File: src/rtl/framebuffer_scanout_if.sv
// Framebuffer RAM read port: address out, byte back one clock later.
// master is the scanout engine, slave is the RAM.
interface framebuffer_scanout_if #(
    parameter int ADDR_W = 14
);
    logic [ADDR_W-1:0] read_address;
    logic [7:0]        q;

    modport master (output read_address, input q);
    modport slave  (input read_address, output q);
endinterface

File: src/rtl/framebuffer_scanout.sv
// 640x480@60 scanout of a 320x240 1-bpp framebuffer, pixels doubled 2x2.
// Every output lags the beam counters by exactly three clocks.
module framebuffer_scanout #(
    parameter int H_VISIBLE        = 640,
    parameter int H_FRONT          = 16,
    parameter int H_SYNC           = 96,
    parameter int H_BACK           = 48,
    parameter int V_VISIBLE        = 480,
    parameter int V_FRONT          = 10,
    parameter int V_SYNC           = 2,
    parameter int V_BACK           = 33,
    parameter int RAM_ADDRESS_SIZE = 13
) (
    input  logic                  clk,
    input  logic                  reset,
    framebuffer_scanout_if.master ram,
    output logic                  hsync,
    output logic                  vsync,
    output logic                  de,
    output logic                  pixel,
    output logic                  frame_start
);
    localparam int H_TOTAL = H_VISIBLE + H_FRONT + H_SYNC + H_BACK;
    localparam int V_TOTAL = V_VISIBLE + V_FRONT + V_SYNC + V_BACK;
    localparam int AW      = RAM_ADDRESS_SIZE + 1;
    localparam int HS_LO   = H_VISIBLE + H_FRONT;
    localparam int HS_HI   = HS_LO + H_SYNC;
    localparam int VS_LO   = V_VISIBLE + V_FRONT;
    localparam int VS_HI   = VS_LO + V_SYNC;

    logic [9:0]    hc, vc, vc_next;
    logic          h_last, v_last;
    logic [9:0]    fetch_line;
    logic [AW-1:0] row, base, col;
    logic          fetch;
    logic [AW-1:0] rd_addr;
    logic [3:0]    hc_lo_d1;
    logic [7:0]    shreg;
    // bundles are {frame_start, vsync, hsync, de}
    logic [3:0]    tim0, tim_d1, tim_d2;

    assign h_last  = hc == 10'(H_TOTAL - 1);
    assign v_last  = vc == 10'(V_TOTAL - 1);
    assign vc_next = v_last ? 10'd0 : vc + 10'd1;

    // Beam position counters
    always_ff @(posedge clk) begin
        if (reset) begin
            hc <= '0;
            vc <= '0;
        end else begin
            hc <= h_last ? 10'd0 : hc + 10'd1;
            if (h_last) vc <= vc_next;
        end
    end

    // Fetch byte k one clock before its first pixel: at hc=16k-1,
    // or at the previous line's last clock for byte 0.
    always_comb begin
        fetch_line = h_last ? vc_next : vc;
        row        = AW'(fetch_line >> 1);
        base       = (row << 5) + (row << 3);
        col        = h_last ? '0 : AW'((hc + 10'd1) >> 4);
        fetch      = (fetch_line < 10'(V_VISIBLE)) &&
                     (h_last || (hc[3:0] == 4'hf &&
                                 hc < 10'(H_VISIBLE - 1)));
    end

    // Read address register; holds through blanking
    always_ff @(posedge clk) begin
        if (reset) rd_addr <= '0;
        else if (fetch) rd_addr <= base + col;
    end

    assign ram.read_address = rd_addr;

    assign tim0 = {
        hc == 10'd0 && vc == 10'd0,
        !(vc >= 10'(VS_LO) && vc < 10'(VS_HI)),
        !(hc >= 10'(HS_LO) && hc < 10'(HS_HI)),
        hc < 10'(H_VISIBLE) && vc < 10'(V_VISIBLE)
    };

    // Delay timing two clocks to line up with the shift register
    always_ff @(posedge clk) begin
        if (reset) begin
            hc_lo_d1 <= '0;
            tim_d1   <= 4'b0110;
            tim_d2   <= 4'b0110;
        end else begin
            hc_lo_d1 <= hc[3:0];
            tim_d1   <= tim0;
            tim_d2   <= tim_d1;
        end
    end

    // Load on the byte's first pixel, then shift every second clock
    always_ff @(posedge clk) begin
        if (reset) shreg <= '0;
        else if (hc_lo_d1 == 4'd0) shreg <= ram.q;
        else if (!hc_lo_d1[0]) shreg <= {shreg[6:0], 1'b0};
    end

    // Registered VGA outputs
    always_ff @(posedge clk) begin
        if (reset) begin
            hsync       <= 1'b1;
            vsync       <= 1'b1;
            de          <= 1'b0;
            pixel       <= 1'b0;
            frame_start <= 1'b0;
        end else begin
            frame_start <= tim_d2[3];
            vsync       <= tim_d2[2];
            hsync       <= tim_d2[1];
            de          <= tim_d2[0];
            pixel       <= tim_d2[0] & shreg[7];
        end
    end
endmodule
File: src/flat_wrapper.sv
// flat-port wrapper written by rule: the top's interface ports become plain ports
module framebuffer_scanout_flat 
#(
    parameter int H_VISIBLE        = 640,
    parameter int H_FRONT          = 16,
    parameter int H_SYNC           = 96,
    parameter int H_BACK           = 48,
    parameter int V_VISIBLE        = 480,
    parameter int V_FRONT          = 10,
    parameter int V_SYNC           = 2,
    parameter int V_BACK           = 33,
    parameter int RAM_ADDRESS_SIZE = 13
)
  (clk, reset, hsync, vsync, de, pixel, frame_start, ram_read_address, ram_q);
  framebuffer_scanout_if ram_i ();
  input  logic clk;
  input  logic reset;
  output logic hsync;
  output logic vsync;
  output logic de;
  output logic pixel;
  output logic frame_start;
  output wire logic [$bits(ram_i.read_address)-1:0] ram_read_address;
  input wire logic [$bits(ram_i.q)-1:0] ram_q;
  assign ram_read_address = ram_i.read_address;
  assign ram_i.q = ram_q;
  framebuffer_scanout #(.H_VISIBLE(H_VISIBLE), .H_FRONT(H_FRONT), .H_SYNC(H_SYNC), .H_BACK(H_BACK), .V_VISIBLE(V_VISIBLE), .V_FRONT(V_FRONT), .V_SYNC(V_SYNC), .V_BACK(V_BACK), .RAM_ADDRESS_SIZE(RAM_ADDRESS_SIZE)) u_core (.clk(clk), .reset(reset), .ram(ram_i), .hsync(hsync), .vsync(vsync), .de(de), .pixel(pixel), .frame_start(frame_start));
endmodule
File: config.mk
export PLATFORM = ihp-sg13g2
export DESIGN_NAME = framebuffer_scanout_flat
export DESIGN_NICKNAME = d
export VERILOG_FILES = /design/src/rtl/framebuffer_scanout_if.sv /design/src/rtl/framebuffer_scanout.sv /design/src/flat_wrapper.sv
export SDC_FILE = /design/constraint.sdc
export NUM_CORES = 1
export LEC_CHECK = 0
export BUFFER_PORTS_ARGS = -buffer_cell sg13g2_buf_1
export CORE_MARGIN = 25
export CORE_UTILIZATION = 60
export DETAILED_ROUTE_END_ITERATION = 8
export GPL_TIMING_DRIVEN = 0
export PLACE_DENSITY = 0.81
export SETUP_SLACK_MARGIN = 0.15
export SLEW_MARGIN = 20
export SYNTH_ARGS = -nofsm -noshare
export SYNTH_HDL_FRONTEND = slang
export SYNTH_SLANG_ARGS = --single-unit
File: constraint.sdc
create_clock -name clk -period 3.8 [get_ports clk]
set_clock_uncertainty 0.05 [all_clocks]
set_input_delay 0.57 -clock clk [delete_from_list [all_inputs] [get_ports clk]]
set_output_delay 0.57 -clock clk [all_outputs]
set_load 0.03 [all_outputs]
File: ihp-sg13g2_excerpts/config.mk
# From ihp-sg13g2/config.mk (excerpt)
# The design's config.mk overrides what is set with ?=.
export DONT_USE_CELLS += \
sg13g2_lgcp_1 \
sg13g2_sighold \
sg13g2_slgcp_1 \
sg13g2_dfrbp_2
export IO_PLACER_V ?= Metal2
export IO_PLACER_H ?= Metal3
export CORE_MARGIN ?= 17.5
export PLACE_DENSITY ?= 0.65
export MIN_ROUTING_LAYER    ?= Metal2
export MAX_ROUTING_LAYER    ?= Metal5
File: ihp-sg13g2_excerpts/tech.lef
# From ihp-sg13g2/lef/sg13g2_tech.lef (excerpt)
LAYER Metal2
  TYPE ROUTING ;
  DIRECTION VERTICAL ;
  PITCH 0.48 ;
  WIDTH 0.20 ;
END Metal2
LAYER Metal3
  TYPE ROUTING ;
  DIRECTION HORIZONTAL ;
  PITCH 0.42 ;
  WIDTH 0.20 ;
END Metal3
LAYER Metal4
  TYPE ROUTING ;
  DIRECTION VERTICAL ;
  PITCH 0.48 ;
  WIDTH 0.20 ;
END Metal4
LAYER Metal5
  TYPE ROUTING ;
  DIRECTION HORIZONTAL ;
  PITCH 0.42 ;
  WIDTH 0.20 ;
END Metal5
# From ihp-sg13g2/lef/sg13g2_stdcell.lef (excerpt)
SITE CoreSite
  CLASS CORE ;
  SIZE 0.48 BY 3.78 ;
END CoreSite
File: ihp-sg13g2_excerpts/setRC.tcl
# From ihp-sg13g2/setRC.tcl (excerpt)
# kohm/um and pF/um, for estimates until the routed wires are extracted.
set_layer_rc -layer Metal2 -resistance 2.53519E-03 -capacitance 1.69121E-04
set_layer_rc -layer Metal3 -resistance 1.54329E-03 -capacitance 1.82832E-04
set_layer_rc -layer Metal4 -resistance 6.31424E-04 -capacitance 1.66454E-04
set_layer_rc -layer Metal5 -resistance 6.84051E-04 -capacitance 8.57431E-05
set_wire_rc -signal -resistance 2.07259E-03 -capacitance 1.73072E-04
set_wire_rc -clock -resistance 2.48603E-03 -capacitance 1.44812E-04
File: ihp-sg13g2_excerpts/cells.lib
/* Parts of the Liberty data used for synthesis and timing (excerpt, values as in the source). It
   holds, for a selection of cell families, the type with the most total area after synthesis of run
   1. It also covers part of the worst setup path after layout of run 1. Some of that path's arcs
   have their delay table, with only the index points near the path's slews and loads. Where several
   tables fit an arc's edges, the slowest sets its delay; tables that set no delay on this path are
   left out. Everything else is left out. */
/* ihp-sg13g2/lib/sg13g2_stdcell_typ_1p20V_25C.lib */
library (sg13g2_stdcell_typ_1p20V_25C) {
  delay_model : table_lookup;
  capacitive_load_unit (1,pf);
  leakage_power_unit : "1pW";
  time_unit : "1ns";
  voltage_unit : "1V";
  nom_temperature : 25;
  nom_voltage : 1.2;
  operating_conditions (sg13g2_stdcell_typ_1p20V_25C) {
    process : 1;
    temperature : 25;
    voltage : 1.2;
  }
  lu_table_template (TIMING_DELAY_7x7ds1) {
    variable_1 : input_net_transition;
    variable_2 : total_output_net_capacitance;
  }
  cell (sg13g2_a21oi_1) {
    area : 9.072;
    cell_leakage_power : 114.477;
    pin (Y) {
      direction : "output";
      function : "!((A1*A2)+B1)";
      max_capacitance : 0.3;
      timing () {
        related_pin : "A2";
        timing_sense : negative_unate;
        timing_type : combinational;
        cell_rise (TIMING_DELAY_7x7ds1) {
          index_1 ("0.0966, 0.174");
          index_2 ("0.001, 0.0234");
          values ( \
            "0.0831245, 0.219637", \
            "0.100136, 0.247476" \
          );
        }
      }
    }
    pin (A1) {
      direction : "input";
      capacitance : 0.00301392;
    }
    pin (A2) {
      direction : "input";
      capacitance : 0.00304949;
    }
    pin (B1) {
      direction : "input";
      capacitance : 0.00287829;
    }
  }
  cell (sg13g2_buf_4) {
    area : 14.5152;
    pin (X) {
      direction : "output";
      function : "A";
      max_capacitance : 1.2;
      timing () {
        related_pin : "A";
        timing_sense : positive_unate;
        timing_type : combinational;
        cell_rise (TIMING_DELAY_7x7ds1) {
          index_1 ("0.0186, 0.0966, 0.174");
          index_2 ("0.001, 0.0936");
          values ( \
            "0.0708627, 0.146472", \
            "0.112562, 0.189354", \
            "0.142069, 0.221334" \
          );
        }
      }
    }
    pin (A) {
      direction : "input";
      capacitance : 0.00370215;
    }
  }
  cell (sg13g2_dfrbpq_1) {
    area : 48.9888;
    cell_leakage_power : 510.516;
    pin (Q) {
      direction : "output";
      function : "IQ";
      max_capacitance : 0.3;
      timing () {
        related_pin : "CLK";
        timing_sense : non_unate;
        timing_type : rising_edge;
        cell_rise (TIMING_DELAY_7x7ds1) {
          index_1 ("0.0186, 0.0966");
          index_2 ("0.001, 0.0234");
          values ( \
            "0.156312, 0.221556", \
            "0.193883, 0.259702" \
          );
        }
      }
    }
    pin (CLK) {
      direction : "input";
      capacitance : 0.00276968;
    }
    pin (D) {
      direction : "input";
      capacitance : 0.00141962;
    }
    pin (RESET_B) {
      direction : "input";
      capacitance : 0.00508666;
    }
    ff (IQ,IQN) {
      clear : "RESET_B'";
      clocked_on : "CLK";
      next_state : "D";
    }
  }
  cell (sg13g2_nand3_1) {
    area : 9.072;
    pin (Y) {
      direction : "output";
      function : "!(A*B*C)";
      max_capacitance : 0.3;
      timing () {
        related_pin : "C";
        timing_sense : negative_unate;
        timing_type : combinational;
        cell_fall (TIMING_DELAY_7x7ds1) {
          index_1 ("0.0186, 0.0966, 0.174");
          index_2 ("0.001, 0.0234, 0.039");
          values ( \
            "0.0571511, 0.192513, 0.285443", \
            "0.0828929, 0.223763, 0.317191", \
            "0.099889, 0.250183, 0.344842" \
          );
        }
      }
    }
    pin (A) {
      direction : "input";
      capacitance : 0.00287977;
    }
    pin (B) {
      direction : "input";
      capacitance : 0.00300949;
    }
    pin (C) {
      direction : "input";
      capacitance : 0.00297917;
    }
  }
  cell (sg13g2_nor2_1) {
    area : 7.2576;
    cell_leakage_power : 82.9235;
    pin (Y) {
      direction : "output";
      function : "!(A+B)";
      max_capacitance : 0.3;
    }
    pin (A) {
      direction : "input";
      capacitance : 0.00304068;
    }
    pin (B) {
      direction : "input";
      capacitance : 0.00291906;
    }
  }
  cell (sg13g2_o21ai_1) {
    area : 9.072;
    cell_leakage_power : 126.64;
    pin (Y) {
      direction : "output";
      function : "!((A1+A2)*B1)";
      max_capacitance : 0.3;
    }
    pin (A1) {
      direction : "input";
      capacitance : 0.00337155;
    }
    pin (A2) {
      direction : "input";
      capacitance : 0.0033406;
    }
    pin (B1) {
      direction : "input";
      capacitance : 0.00320963;
    }
  }
  cell (sg13g2_or2_2) {
    area : 10.8864;
    pin (X) {
      direction : "output";
      function : "(A+B)";
      max_capacitance : 0.6;
      timing () {
        related_pin : "B";
        timing_sense : positive_unate;
        timing_type : combinational;
        cell_fall (TIMING_DELAY_7x7ds1) {
          index_1 ("0.0186, 0.0966");
          index_2 ("0.001, 0.0468");
          values ( \
            "0.114227, 0.192783", \
            "0.148559, 0.22736" \
          );
        }
      }
    }
    pin (A) {
      direction : "input";
      capacitance : 0.00245609;
    }
    pin (B) {
      direction : "input";
      capacitance : 0.00228363;
    }
  }
  cell (sg13g2_xnor2_1) {
    area : 14.5152;
    cell_leakage_power : 194.767;
    pin (Y) {
      direction : "output";
      function : "!(A^B)";
      max_capacitance : 0.3;
    }
    pin (A) {
      direction : "input";
      capacitance : 0.00562179;
    }
    pin (B) {
      direction : "input";
      capacitance : 0.00508831;
    }
  }
  cell (sg13g2_xor2_1) {
    area : 14.5152;
    pin (X) {
      direction : "output";
      function : "(A^B)";
      max_capacitance : 0.3;
      timing () {
        related_pin : "B";
        timing_sense : positive_unate;
        timing_type : combinational;
        when : "!A";
        cell_fall (TIMING_DELAY_7x7ds1) {
          index_1 ("0.0186, 0.0966, 0.174, 0.3294");
          index_2 ("0.001, 0.0234");
          values ( \
            "0.0809645, 0.141876", \
            "0.112178, 0.174534", \
            "0.133433, 0.197358", \
            "0.163567, 0.230612" \
          );
        }
      }
    }
    pin (A) {
      direction : "input";
      capacitance : 0.00574527;
    }
    pin (B) {
      direction : "input";
      capacitance : 0.00513561;
    }
  }
}
# After elaboration in Yosys (flattened, before gate mapping)

Cells that the tools add are included.

Register bits: 59
Logic and storage cells: 48
Output and inout port bits: 19
Input bits: 10

$add $sub $neg: 5
Order comparisons: 8
Bitwise gates (word level): 1
Equality and inequality tests: 4
Multiplexer cells: 5
Reduce and logical (&&, ||, !) cells: 13

Operators with widths:

| kind                    | number |
|---|---|
| $lt A10 B10 Y1 const B  | 3 |
| $lt A10 B9 Y1 const B   | 3 |
| $mux W10                | 3 |
| $add A10 B1 Y10 const B | 2 |
| $eq A10 B10 Y1 const B  | 2 |
| $logic_not A10 Y1       | 2 |
| $mux W8                 | 2 |
| $add A14 B12 Y14        | 1 |
| $add A14 B14 Y14        | 1 |
| $add A10 B1 Y11 const B | 1 |
| $ge A10 B10 Y1 const B  | 1 |
| $ge A10 B9 Y1 const B   | 1 |
| $logic_and A1 B1 Y1     | 6 |
| $eq A4 B4 Y1 const B    | 1 |
| $logic_not A4 Y1        | 1 |
| $logic_not A1 Y1        | 2 |
| $ne A2 B2 Y1 const B    | 1 |
| $reduce_or A2 Y1        | 1 |
| $and A1 B1 Y1           | 1 |
| $logic_or A1 B1 Y1      | 1 |

# Logic depth before layout (Yosys ltp)

Gate-level depths: netlist of run 1.

Depth in word-level cells: 5
Depth in mapped cells: 16
Depth with buffers taken out: 11

# Least setup slack after synthesis of run 1

Ideal clock, no wire load.

Path kind: reg2reg
Start: register u_core.hc[6]
End: register u_core.rd_addr[13], in the netlist u_core.ram.read_address[13]
Stages on the path, launching flop included: 16
Setup time: 0.125 ns
Arrival: 2.053 ns
Data required time: 3.625 ns
Setup slack: 1.572 ns
Period minus slack after synthesis: 2.228 ns
Cells stage by stage: dfrbpq_1 buf_16 or3_1 buf_2 or4_1 buf_2 nor3_1 buf_2 xnor2_1 a21oi_1 or2_1 a221oi_1 a21oi_2 or2_1 a221oi_1 o21ai_1

Word-level cells in the longest chain between the ends: 4

Ends and longest elaborated chain:

| what                                                           | RTL line                                             | source |
|---|---|---|
| start, declared                                                | framebuffer_scanout.sv:31                            | `logic [9:0] hc, vc, vc_next;` |
| start signal, assigned                                         | framebuffer_scanout.sv:52                            | `hc <= h_last ? 10'd0 : hc + 10'd1;` |
| $eq A10 B10 Y1 / $lt A10 B10 Y1 (equally long branches)        | framebuffer_scanout.sv:42, framebuffer_scanout.sv:66 |  |
| $mux W10 / $logic_and A1 B1 Y1 (equally long branches)         | framebuffer_scanout.sv:60, framebuffer_scanout.sv:65 |  |
| $add A14 B12 Y14 (tied with other cells)                       | framebuffer_scanout.sv:62                            | `base = (row << 5) + (row << 3);` |
| $add A14 B14 Y14 / $logic_and A1 B1 Y1 (equally long branches) | framebuffer_scanout.sv:72, framebuffer_scanout.sv:64 |  |
| end signal, assigned                                           | framebuffer_scanout.sv:72                            | `else if (fetch) rd_addr <= base + col;` |
| end, declared                                                  | framebuffer_scanout.sv:36                            | `logic [AW-1:0] rd_addr;` |

Parallel ways exist; a longest one is shown, timed or not.
A chain may end at the register's enable or synchronous reset.

# Worst setup path in the final report of run 1

Start: register u_core.hc[0]
End: register u_core.rd_addr[12], in the netlist u_core.ram.read_address[12]

Word-level cells in the longest chain between the ends: 4

Ends and longest elaborated chain:

| what                                                           | RTL line                                             | source |
|---|---|---|
| $eq A10 B10 Y1 (tied with other cells)                         | framebuffer_scanout.sv:42                            | `assign h_last = hc == 10'(H_TOTAL - 1);` |
| $mux W10 / $logic_and A1 B1 Y1 (equally long branches)         | framebuffer_scanout.sv:60, framebuffer_scanout.sv:65 |  |
| $add A14 B12 Y14 (tied with other cells)                       | framebuffer_scanout.sv:62                            |  |
| $add A14 B14 Y14 / $logic_and A1 B1 Y1 (equally long branches) | framebuffer_scanout.sv:72, framebuffer_scanout.sv:64 |  |

Parallel ways exist; a longest one is shown, timed or not.

# Use of the excerpt's cells after synthesis of run 1

Cells by type:

| cell                          | number | area of all instances (um^2) |
|---|---|---|
| dfrbpq_1                      | 59     | 2890.3 |
| a21oi_1                       | 60     | 544.3 |
| nor2_1                        | 68     | 493.5 |
| xnor2_1                       | 29     | 420.9 |
| o21ai_1                       | 34     | 308.4 |
| buf_4                         | 16     | 232.2 |
| nand3_1                       | 22     | 199.6 |
| xor2_1                        | 6      | 87.1 |
| or2_2                         | 2      | 21.8 |
| types not in the excerpt (32) | 221    | 2258.6 |
| all cells                     | 517    | 7456.9 |

# Slew, load and delay along the final worst setup path of run 1

Loads are pin plus wire capacitance. Wire resistance can move a delay away from a plain table lookup.

Path kind: reg2reg
Clock arrival at the launching flip-flop: 0.3301 ns

Arc by arc:

| cell     | pins     | edges        | input wire delay (ns) | input transition (ns) | output load (pF) | arc delay (ns) |
|---|---|---|---|---|---|---|
| dfrbpq_1 | CLK -> Q | rise -> rise | 0.0000                | 0.0303                | 0.0047           | 0.1727 |
| buf_4    | A -> X   | rise -> rise | 0.0000                | 0.0303                | 0.0394           | 0.1081 |
| nand4_1  | D -> Y   | rise -> fall | 0.0008                | 0.0542                | 0.0109           | 0.1743 |
| buf_2    | A -> X   | fall -> fall | 0.0002                | 0.1572                | 0.0140           | 0.1342 |
| buf_1    | A -> X   | fall -> fall | 0.0001                | 0.0379                | 0.0350           | 0.1419 |
| nor4_1   | B -> Y   | fall -> rise | 0.0002                | 0.1135                | 0.0028           | 0.1614 |
| buf_1    | A -> X   | rise -> rise | 0.0000                | 0.1221                | 0.0143           | 0.1291 |
| buf_1    | A -> X   | rise -> rise | 0.0002                | 0.0679                | 0.0408           | 0.1851 |
| nand3_1  | C -> Y   | rise -> fall | 0.0002                | 0.1712                | 0.0058           | 0.1312 |
| xor2_1   | B -> X   | fall -> fall | 0.0000                | 0.0986                | 0.0079           | 0.1320 |
| or2_2    | B -> X   | fall -> fall | 0.0001                | 0.0750                | 0.0036           | 0.1434 |
| buf_1    | A -> X   | fall -> fall | 0.0000                | 0.0344                | 0.0437           | 0.1596 |
| nand2b_1 | B -> Y   | fall -> rise | 0.0008                | 0.1397                | 0.0053           | 0.0778 |
| buf_4    | A -> X   | rise -> rise | 0.0000                | 0.0574                | 0.0164           | 0.1042 |
| buf_1    | A -> X   | rise -> rise | 0.0002                | 0.0344                | 0.0415           | 0.1724 |
| buf_1    | A -> X   | rise -> rise | 0.0002                | 0.1742                | 0.0146           | 0.1445 |
| buf_1    | A -> X   | rise -> rise | 0.0002                | 0.0704                | 0.0431           | 0.1925 |
| a221oi_1 | A2 -> Y  | rise -> fall | 0.0008                | 0.1806                | 0.0046           | 0.1320 |
| a21oi_1  | A2 -> Y  | fall -> rise | 0.0000                | 0.1096                | 0.0025           | 0.0954 |

Arrival: 3.0262 ns
Data required time: 3.9546 ns
Setup slack: 0.9284 ns

==> results of run 1 <==
-- cells in the final DEF (no fill, tap or decap), types with 2 or more instances in the layout --
cell type | synthesis | final
buf_16 | 2 | 2
inv_1 | 13 | 18
or2_1 | 9 | 9
a21o_1 | 2 | 2
a221oi_1 | 7 | 7
xnor2_1 | 29 | 29
buf_8 | 2 | 18
nand3b_1 | 2 | 2
or2_2 | 2 | 2
xor2_1 | 6 | 6
nor2b_1 | 10 | 10
a21oi_1 | 60 | 60
nand2b_1 | 13 | 13
nor2_1 | 68 | 68
dfrbpq_1 | 59 | 59
tiehi | 1 | 59
o21ai_1 | 34 | 34
and4_1 | 4 | 4
nor3_1 | 18 | 18
buf_4 | 16 | 17
nand3_1 | 22 | 22
nand4_1 | 10 | 10
a22oi_1 | 8 | 8
and2_1 | 6 | 6
nand2_1 | 40 | 40
nor4_1 | 16 | 16
and3_1 | 3 | 3
mux2_1 | 9 | 9
or4_1 | 2 | 2
buf_1 | 26 | 92
nor2_2 | 2 | 2
or3_1 | 3 | 3
buf_2 | 5 | 5
-- area by class of cell --
cell class | instances | area share, %
Multi-Input combinational cell | 392 | 44.2
Sequential cell | 59 | 32.9
Buffer | 51 | 6.88
Timing Repair Buffer | 66 | 5.46
Tie cell | 59 | 4.88
Clock buffer | 17 | 4.47
Inverter | 14 | 0.889
Clock inverter | 5 | 0.310
-- layer usage --
layer | track usage, % | wire length [µm]
Metal2 | 22.6 | 7980
Metal3 | 12.3 | 6460
Metal4 | 0.694 | 1270
Metal5 | 0 | 66
-- power breakdown --
group | switching [mW] | internal [mW]
logic | 0.0327 | 0.0200
clock network | 0.185 | 0.321
registers | 0.00343 | 0.849
-- flip-flops by register name (all words and copies together), names as in the netlist --
register and cells:
u_core.frame_start 1, u_core.tim_d1 4, u_core.vsync 1, u_core.vc 10, u_core.shreg 8, u_core.hc 10
u_core.de 1, u_core.hc_lo_d1 4, u_core.ram.read_address 14, u_core.pixel 1, u_core.tim_d2 4, u_core.hsync 1
-- metrics by stage --
stage	utilization [%]	std cells	instance area [µm²]	hold WS, ns
2_1_floorplan	-	575	7880	0.196
3_3_place_gp	66.5	603	8080	0.199
3_5_place_dp	68.8	641	8360	0.201
4_1_cts	72.2	663	8780	0.210
5_1_grt	72.2	663	8780	0.225
6_report	72.2	663	8780	0.210
-- logic make-up after synthesis --
logic type	after synthesis	share of synthesized area (%)
other	1	0.0973
AOI/OAI and AO/OA	112	14.5
xor gates and xnor gates	35	6.81
muxes	10	2.70
and+or+nand+nor	235	28.0
buffers and inverters	65	9.15
DFF	59	38.8
-- final timing paths --
path / from / to
worst max-delay path: u_core.hc[0] / u_core.ram.read_address[12]
worst min register to register: u_core.tim_d1[0] / u_core.tim_d2[0]
worst min-delay path: u_core.tim_d1[0] / u_core.tim_d2[0]
worst max register to register: u_core.hc[0] / u_core.ram.read_address[12]
==> impl_metrics.py, run 1 <==
metrics = {
    "run_status": {
        "outcome": "complete, but fails checks",
        "violations": "max-fanout violations",
    },
    "worst_setup_path": {
        "slowest_delay_ns": 0.19,
        "worstPathArrival_ns": 3.03,
        "cp_max_fo": 8,
        "path_cells": "buf_4, nand4_1, buf_2, buf_1, nor4_1, buf_1, buf_1, nand3_1, xor2_1, or2_2, buf_1, nand2b_1, buf_4, buf_1, buf_1, buf_1, a221oi_1, a21oi_1",
        "slowest_stage": "buf_1",
        "rrSetupSlack_ns": 0.93,
        "cp-start-kind": "register",
        "cp_data_required_time_ns": 3.95,
        "crit_top_cell": "buf_1",
        "crit_type": "register to register",
        "crit_buf_inv": 10,
        "cp_top_family": "buffers and inverters",
        "rr_worst_depth": 18,
        "end_kind": "register",
        "cp.depth": 18,
    },
    "final_layout": {
        "register_area_mm2": 0.00289,
        "diodes": 0,
        "nFillCells": 590,
        "drive_gt1_share_pct": 7.99,
        "nets": 670,
        "multi_input_area_mm2": 0.00388,
        "syn2layout_area_growth_pct": 17.7,
    },
    "clocking": {
        "hold_buffers": 0,
        "cts.clk_slew.worst_paths_ns": 0.03,
        "postCtsSetupBuffers": 0,
        "clk_path_buf_depth": 2,
        "cts_tree": "built",
        "cts_buffers": 17,
        "h-tree-depth": 4,
        "insertion_delay_ns": 0.33,
        "cts_resized": 0,
        "cts_num_sinks": 59,
        "cts-root-buf": "buf_4",
    },
    "sta": {
        "setup_tns_ns": 0,
        "tightest_slew_ns": 0.487,
        "final-setup-viol-count": 0,
        "fanout_violations": 1,
        "max_clock_freq_ghz": 0.348,
        "max_slew_margin_pct": 80.6,
        "rsz0062_at_grt": "false",
        "finalWorstSetupSlack_ns": 0.928,
        "drv_slew": 0,
        "hold_violations": 0,
        "fin_crit_ns": 2.87,
        "period_share_pct": 75.6,
    },
    "global_routing": {
        "grt_pass1_wl_mm": 25.8,
        "grt_max_degree": 17,
        "grt_util_all_layers_pct": 8.57,
        "grt-ovfl-total": 0,
        "antenna_found_initial": 0,
        "grt_pass1_vias": 4011,
    },
    "logic_synthesis": {
        "ys.flop_type": "dfrbpq_1",
        "postSynthCellCount": 517,
        "yosys.area.top_type_share_pct": 38.8,
        "synth_area_per_cell_um2": 14.4,
        "ys_ff_latch": 59,
        "ys_seq_area_share_pct": 38.8,
        "synth_commonest_cells": "68 x nor2_1, 60 x a21oi_1, 59 x dfrbpq_1",
        "synth.cell_area_mm2": 0.00746,
        "yosysUniqueCellTypes": 41,
        "synth.most_common_cell": "nor2_1",
        "yosys_warnings": 1,
        "ys_top_cells_by_area": "dfrbpq_1 39%, a21oi_1 7.3%, nor2_1 6.6%, xnor2_1 5.6%, o21ai_1 4.1%",
        "synth_area_leader_cell": "dfrbpq_1",
    },
    "detailed_routing": {
        "drt_iter0_drc": 506,
        "firstDrtPassIters": 5,
        "ant_nets": 0,
        "viasPerCell": 6.26,
        "num_vias": 4150,
        "route.detailed.wl_per_inst_um": 23.8,
        "route.detailed.drc": 0,
        "routed_wl_mm": 15.8,
    },
    "die": {
        "core_area_mm2": 0.0122,
        "ios": 29,
        "start_util_pct": 61.4,
        "die_w_um": 161,
        "fp.dieH_um": 161,
        "nWellTaps": 0,
        "die-area_mm2": 0.0261,
        "placement_rows": 29,
    },
    "place": {
        "dp_slack_ns": 0.968,
        "dp_hpwl_mm": 12.1,
        "port_buffers": 28,
        "place.gp.congestion": 0.500,
    },
    "pwr": {
        "power_mw": 1.41,
        "power.density_mw_per_mm2": 161,
        "ir_worst_vdd_mv": 3.90,
        "p_leak_nw": 257,
    },
    "hold_path": {
        "hold_depth": 1,
        "worstHoldPathType": "register to register",
    },
    "run": {
        "max_cap_viol_count": 0,
    },
}
(Power assumes the default switching activity.)
==> inputs of run 2 (changes only) <==
Clock period 3.8 ns to 2.7 ns, I/O delays scaled along.
==> impl_metrics.py, run 2 (same netlist as run 1, synthesis figures left out) <==
metrics = {
    "clocking": {
        "insertion_delay_ns": 0.34,
        "h-tree-depth": 4,
        "cts_tree": "built",
        "hold_buffers": 0,
        "clk_path_buf_depth": 2,
        "cts-root-buf": "buf_4",
        "cts_num_sinks": 59,
        "cts_buffers": 17,
        "cts.clk_slew.worst_paths_ns": 0.03,
    },
    "detailed_routing": {
        "drt-metal2-wl_mm": 8.32,
        "firstDrtPassIters": 5,
        "metal4WireLength_mm": 1.51,
        "route.detailed.wl_per_inst_um": 23.7,
        "top_layer_used": "Metal5",
        "route.detailed.drc": 0,
        "drt_iter0_drc": 555,
        "num_vias": 4441,
        "viasPerCell": 6.32,
        "ant_nets": 0,
        "routed_wl_mm": 16.7,
        "dr_wl_metal3_mm": 6.78,
    },
    "global_routing": {
        "antenna_found_initial": 0,
        "grt_pass1_wl_mm": 26.4,
        "grt-ovfl-total": 0,
        "grt_max_degree": 17,
        "grt_pass1_vias": 4101,
        "grt_util_all_layers_pct": 8.77,
    },
    "pwr": {
        "sequentialPowerShare_pct": 60.2,
        "ir_worst_vdd_mv": 3.45,
        "p_clk_share_pct": 35.8,
        "p_leak_nw": 237,
        "p_sw_share_pct": 15.8,
        "power.density_mw_per_mm2": 214,
        "intPower_mw": 1.68,
        "p_comb_share_pct": 4.0,
        "netSwitchingPower_uw": 314,
    },
    "worst_setup_path": {
        "worstPathArrival_ns": 2.76,
        "end_kind": "register",
        "crit_top_cell": "buf_1",
        "rr_endpoint": "u_core.ram.read_address[13]",
        "slowest_delay_ns": 0.19,
        "slowest_stage": "dfrbpq_1",
        "path_cells": "buf_8, nand4_1, buf_1, buf_1, buf_1, buf_1, or4_1, buf_8, nor3_1, buf_2, xnor2_1, a21oi_2, or2_1, a221oi_1, buf_2, a21oi_2, or2_1, a221oi_1, o21ai_1",
        "rrSetupSlack_ns": 0.1,
        "cp_top_family": "buffers and inverters",
        "crit_type": "register to register",
        "cp_max_fo": 5,
        "r2r_start": "u_core.hc[0]",
        "crit_buf_inv": 8,
        "cp-start-kind": "register",
        "cp_data_required_time_ns": 2.86,
        "rr_worst_depth": 19,
    },
    "sta": {
        "fin_crit_ns": 2.60,
        "drv_slew": 0,
        "tightest_slew_ns": 0.486,
        "hold_violations": 0,
        "fanout_violations": 1,
        "whs_ns": 0.209,
        "period_share_pct": 96.3,
        "setup_tns_ns": 0,
        "max_clock_freq_ghz": 0.384,
        "rsz0062_at_grt": "true",
        "max_slew_margin_pct": 80.6,
        "final-setup-viol-count": 0,
    },
    "run": {
        "max_cap_viol_count": 0,
    },
    "hold_path": {
        "hold_path.startpoint": "u_core.tim_d1[0]",
        "hold_depth": 1,
        "whs_endpoint": "u_core.tim_d2[0]",
        "worstHoldPathType": "register to register",
    },
    "die": {
        "placement_rows": 29,
        "fp.dieH_um": 161,
        "nWellTaps": 0,
        "ios": 29,
        "start_util_pct": 61.4,
        "die-area_mm2": 0.0261,
        "core_area_mm2": 0.0122,
        "die_w_um": 161,
    },
    "run_status": {
        "outcome": "complete, but fails checks",
        "violations": "max-fanout violations",
    },
    "final_layout": {
        "syn2layout_area_growth_pct": 24.7,
        "layout_common_cells": "109 x buf_1, 66 x nor2_1, 59 x tiehi",
        "drive_gt1_share_pct": 12.7,
        "largest_register_ffs": 14,
        "diodes": 0,
        "nets": 710,
        "mostFrequentLayoutCell": "buf_1",
    },
    "place": {
        "dp_hpwl_mm": 12.1,
        "port_buffers": 28,
        "place.gp.congestion": 0.500,
    },
}
==> run 2: stage by stage <==
stage | area (µm²) | setup WS, ns | instances | util (%) | power [mW]
after floorplan | 7880 | 0.472 | 575 | - | 1.26
after global placement | 8080 | 0.113 | 603 | 66.5 | 1.28
after detailed placement | 8360 | -0.132 | 641 | 68.8 | 1.28
after CTS | 8960 | 0.156 | 680 | 73.7 | 2.00
after global routing | 9300 | -0.0709 | 703 | 76.5 | 2.06
final | 9300 | 0.0989 | 703 | 76.5 | 1.99
==> run 2: final cells by class <==
cell class	instances	area (µm²)
fillers	540	2850
plain buffers	51	664
inverters	14	79.8
tie cells	59	428
multi-input cells	392	3950
clock inverters	5	27.2
repair buffers	106	869
flip-flops and latches	59	2890
clock buffers	17	392
==> run 2: worst max-delay path by stage <==
stage | from | depth (start not counted) | to | slack, ns
6_report | u_core.hc[0] | 19 | u_core.ram.read_address[13] | 0.1
5_1_grt | u_core.hc[2] | 19 | u_core.ram.read_address[13] | -0.07
4_1_cts | u_core.hc[6] | 19 | u_core.ram.read_address[12] | 0.16
3_5_place_dp | u_core.hc[0] | 18 | u_core.ram.read_address[12] | -0.13
3_3_place_gp | u_core.hc[6] | 13 | u_core.ram.read_address[10] | 0.11
2_1_floorplan | u_core.hc[6] | 15 | u_core.ram.read_address[13] | 0.47
==> run 2: power groups by stage <==
stage	Sequential (mW)	Combinational (mW)	Clock, mW
floorplan	1.21	0.0506	0
global placement	1.21	0.0661	0
detailed placement	1.21	0.0720	0
CTS	1.20	0.0729	0.725
global route	1.20	0.0904	0.768
finish	1.20	0.0801	0.712
==> run 2: routing by layer <==
layer	vias to the layer above	global-route usage, %
Metal3	291	12.5
Metal2	2000	23.1
Metal5	-	0
Metal1	2142	-
Metal4	8	0.711
==> run 2: timing repair <==
action                                 in CTS  in global routing
setup buffers                              17                 23
setup endpoints to repair                  14                 12
pin swaps                                   8                 25
endpoints found under the hold margin       0                  0
resized for setup                          14                 27
==> run 2: worst reg2reg max path: cells and delay by family (launching register included) <==
family | cells | stage delay [ns]
XOR/XNOR | 1 | 0.14
AO/OA/AOI/OAI | 5 | 0.64
buffers and inverters | 8 | 0.74
AND/OR/NAND/NOR | 5 | 0.71
flip-flops | 1 | 0.19
==> inputs of run 3 (changes only) <==
Settings changed: CAP_MARGIN set to 20, CORE_UTILIZATION 60 to 45, PLACE_DENSITY 0.81 to not set.
==> impl_metrics.py, run 3 (same netlist as run 1, synthesis figures left out) <==
metrics = {
    "place": {
        "dp_cells": 641,
        "port_buffers": 28,
        "place.gp.congestion": 0.495,
        "dp_hpwl_mm": 12.6,
    },
    "clocking": {
        "cts.clk_slew.worst_paths_ns": 0.03,
        "cts-root-buf": "buf_4",
        "cts_buffers": 17,
        "clk_path_buf_depth": 2,
        "hold_buffers": 0,
        "cts_tree": "built",
        "cts_num_sinks": 59,
        "h-tree-depth": 4,
        "insertion_delay_ns": 0.33,
    },
    "final_layout": {
        "largest_register_ffs": 14,
        "register_area_mm2": 0.00289,
        "layout_common_cells": "126 x buf_1, 66 x nor2_1, 59 x tiehi",
        "nets": 727,
        "nFillCells": 911,
        "multi_input_area_mm2": 0.00398,
        "finish.utilization_pct": 59.0,
        "syn2layout_area_growth_pct": 26.5,
        "mostFrequentLayoutCell": "buf_1",
        "diodes": 0,
        "drive_gt1_share_pct": 13.1,
        "stdcell_count": 720,
    },
    "detailed_routing": {
        "firstDrtPassIters": 5,
        "route.detailed.wl_per_inst_um": 23.8,
        "routed_wl_mm": 17.1,
        "drt_iter0_drc": 252,
        "num_vias": 4377,
        "viasPerCell": 6.08,
        "ant_nets": 0,
        "route.detailed.drc": 0,
    },
    "sta": {
        "fin_crit_ns": 2.46,
        "period_share_pct": 91.2,
        "tightest_slew_ns": 0.477,
        "hold_violations": 0,
        "final-setup-viol-count": 0,
        "rsz0062_at_grt": "false",
        "drv_slew": 0,
        "max_clock_freq_ghz": 0.406,
        "max_slew_margin_pct": 81.0,
        "whs_ns": 0.206,
        "fanout_violations": 1,
    },
    "pwr": {
        "netSwitchingPower_uw": 311,
        "p_sw_share_pct": 15.6,
        "sequentialPowerShare_pct": 60.4,
        "power_mw": 1.98,
        "power.density_mw_per_mm2": 210,
        "ir_worst_vdd_mv": 1.88,
        "p_leak_nw": 453,
        "p_comb_share_pct": 3.7,
        "intPower_mw": 1.67,
        "p_clk_share_pct": 35.8,
    },
    "run": {
        "max_cap_viol_count": 0,
    },
    "die": {
        "start_util_pct": 46.6,
        "core_area_mm2": 0.0160,
        "placement_rows": 33,
        "ios": 29,
        "fp.dieH_um": 179,
        "nWellTaps": 0,
        "die-area_mm2": 0.0319,
        "die_w_um": 179,
    },
    "worst_setup_path": {
        "rr_endpoint": "u_core.ram.read_address[3]",
        "cp-endpoint": "u_core.ram.read_address[3]",
        "cp_max_fo": 8,
        "cp-start-kind": "register",
        "end_kind": "register",
        "r2r_start": "u_core.hc[6]",
        "cp_data_required_time_ns": 2.86,
        "crit_type": "register to register",
        "rr_worst_depth": 25,
        "cp-startpoint": "u_core.hc[6]",
        "rrSetupSlack_ns": 0.24,
        "worstPathArrival_ns": 2.62,
    },
    "global_routing": {
        "grt-ovfl-total": 0,
        "grt_max_degree": 17,
        "grt_pass1_vias": 4022,
        "grt_util_all_layers_pct": 7.17,
        "grt_pass1_wl_mm": 25.9,
        "antenna_found_initial": 0,
    },
    "hold_path": {
        "worstHoldPathType": "register to register",
    },
    "run_status": {
        "outcome": "complete, but fails checks",
        "violations": "max-fanout violations",
    },
}
==> run 3: worst min path at each step <==
stage / end / slack (ns) / cells after the start / start
finish: u_core.tim_d2[0] / 0.21 / 1 / u_core.tim_d1[0]
CTS: u_core.shreg[0] / 0.19 / 3 / ram_q[0]
floorplan: u_core.frame_start / 0.20 / 1 / u_core.tim_d2[3]
global route: u_core.shreg[0] / 0.19 / 3 / ram_q[0]
global placement: u_core.tim_d2[3] / 0.20 / 1 / u_core.tim_d1[3]
detailed placement: u_core.tim_d2[0] / 0.20 / 1 / u_core.tim_d1[0]
==> run 3: per-layer routing <==
metal / GRT usage (%) / routed length (µm)
Metal5: 0 / 21
Metal4: 0.472 / 1530
Metal3: 9.77 / 6590
Metal2: 19.6 / 8980
==> run 3: timing repair <==
item | 4_1_cts | 5_1_grt
pin swaps | 10 | 28
resized for setup | 17 | 32
cloned | 0 | 0
setup buffers | 14 | 43
setup endpoints to repair | 14 | 14
==> run 3: metrics by stage <==
stage	setup WS [ns]	cell area, µm²	setup TNS (ns)
after floorplan	0.472	7880	0
after global placement	0.161	8080	0
after detailed placement	-0.203	8360	-1.62
after CTS	0.122	8930	0
after global routing	0.0870	9430	0
final	0.238	9430	0
==> run 3: layout make-up <==
type                    instances  area share [%]
clock inverters                 5           0.289
multi-input cells             392            42.2
flip-flops and latches         59            30.7
repair buffers                123            10.4
inverters                      14           0.885
plain buffers                  51            6.85
tie cells                      59            4.54
clock buffers                  17            4.16
==> run 3: power by group through the flow <==
stage / combinational, mW / clock (mW) / sequential (mW)
6_report: 0.0743 / 0.711 / 1.20
5_1_grt: 0.0852 / 0.766 / 1.20
3_3_place_gp: 0.0671 / 0 / 1.21
4_1_cts: 0.0731 / 0.728 / 1.20
3_5_place_dp: 0.0729 / 0 / 1.21
2_1_floorplan: 0.0506 / 0 / 1.21
==> run 3: worst max-delay path: stages, from the launching register on <==
cell and delay (ns):
dfrbpq_2 0.19, buf_16 0.07, buf_4 0.09, or3_1 0.19
buf_8 0.10, nor4_2 0.17, xnor2_1 0.17, buf_1 0.12
buf_1 0.07, buf_1 0.06, buf_1 0.06, buf_1 0.07
buf_1 0.06, buf_1 0.06, buf_1 0.06, buf_1 0.07
buf_1 0.07, buf_1 0.07, buf_1 0.08, buf_1 0.07
buf_1 0.07, buf_1 0.07, xnor2_1 0.09, nor2_1 0.05
a21oi_1 0.06, nor2_1 0.04
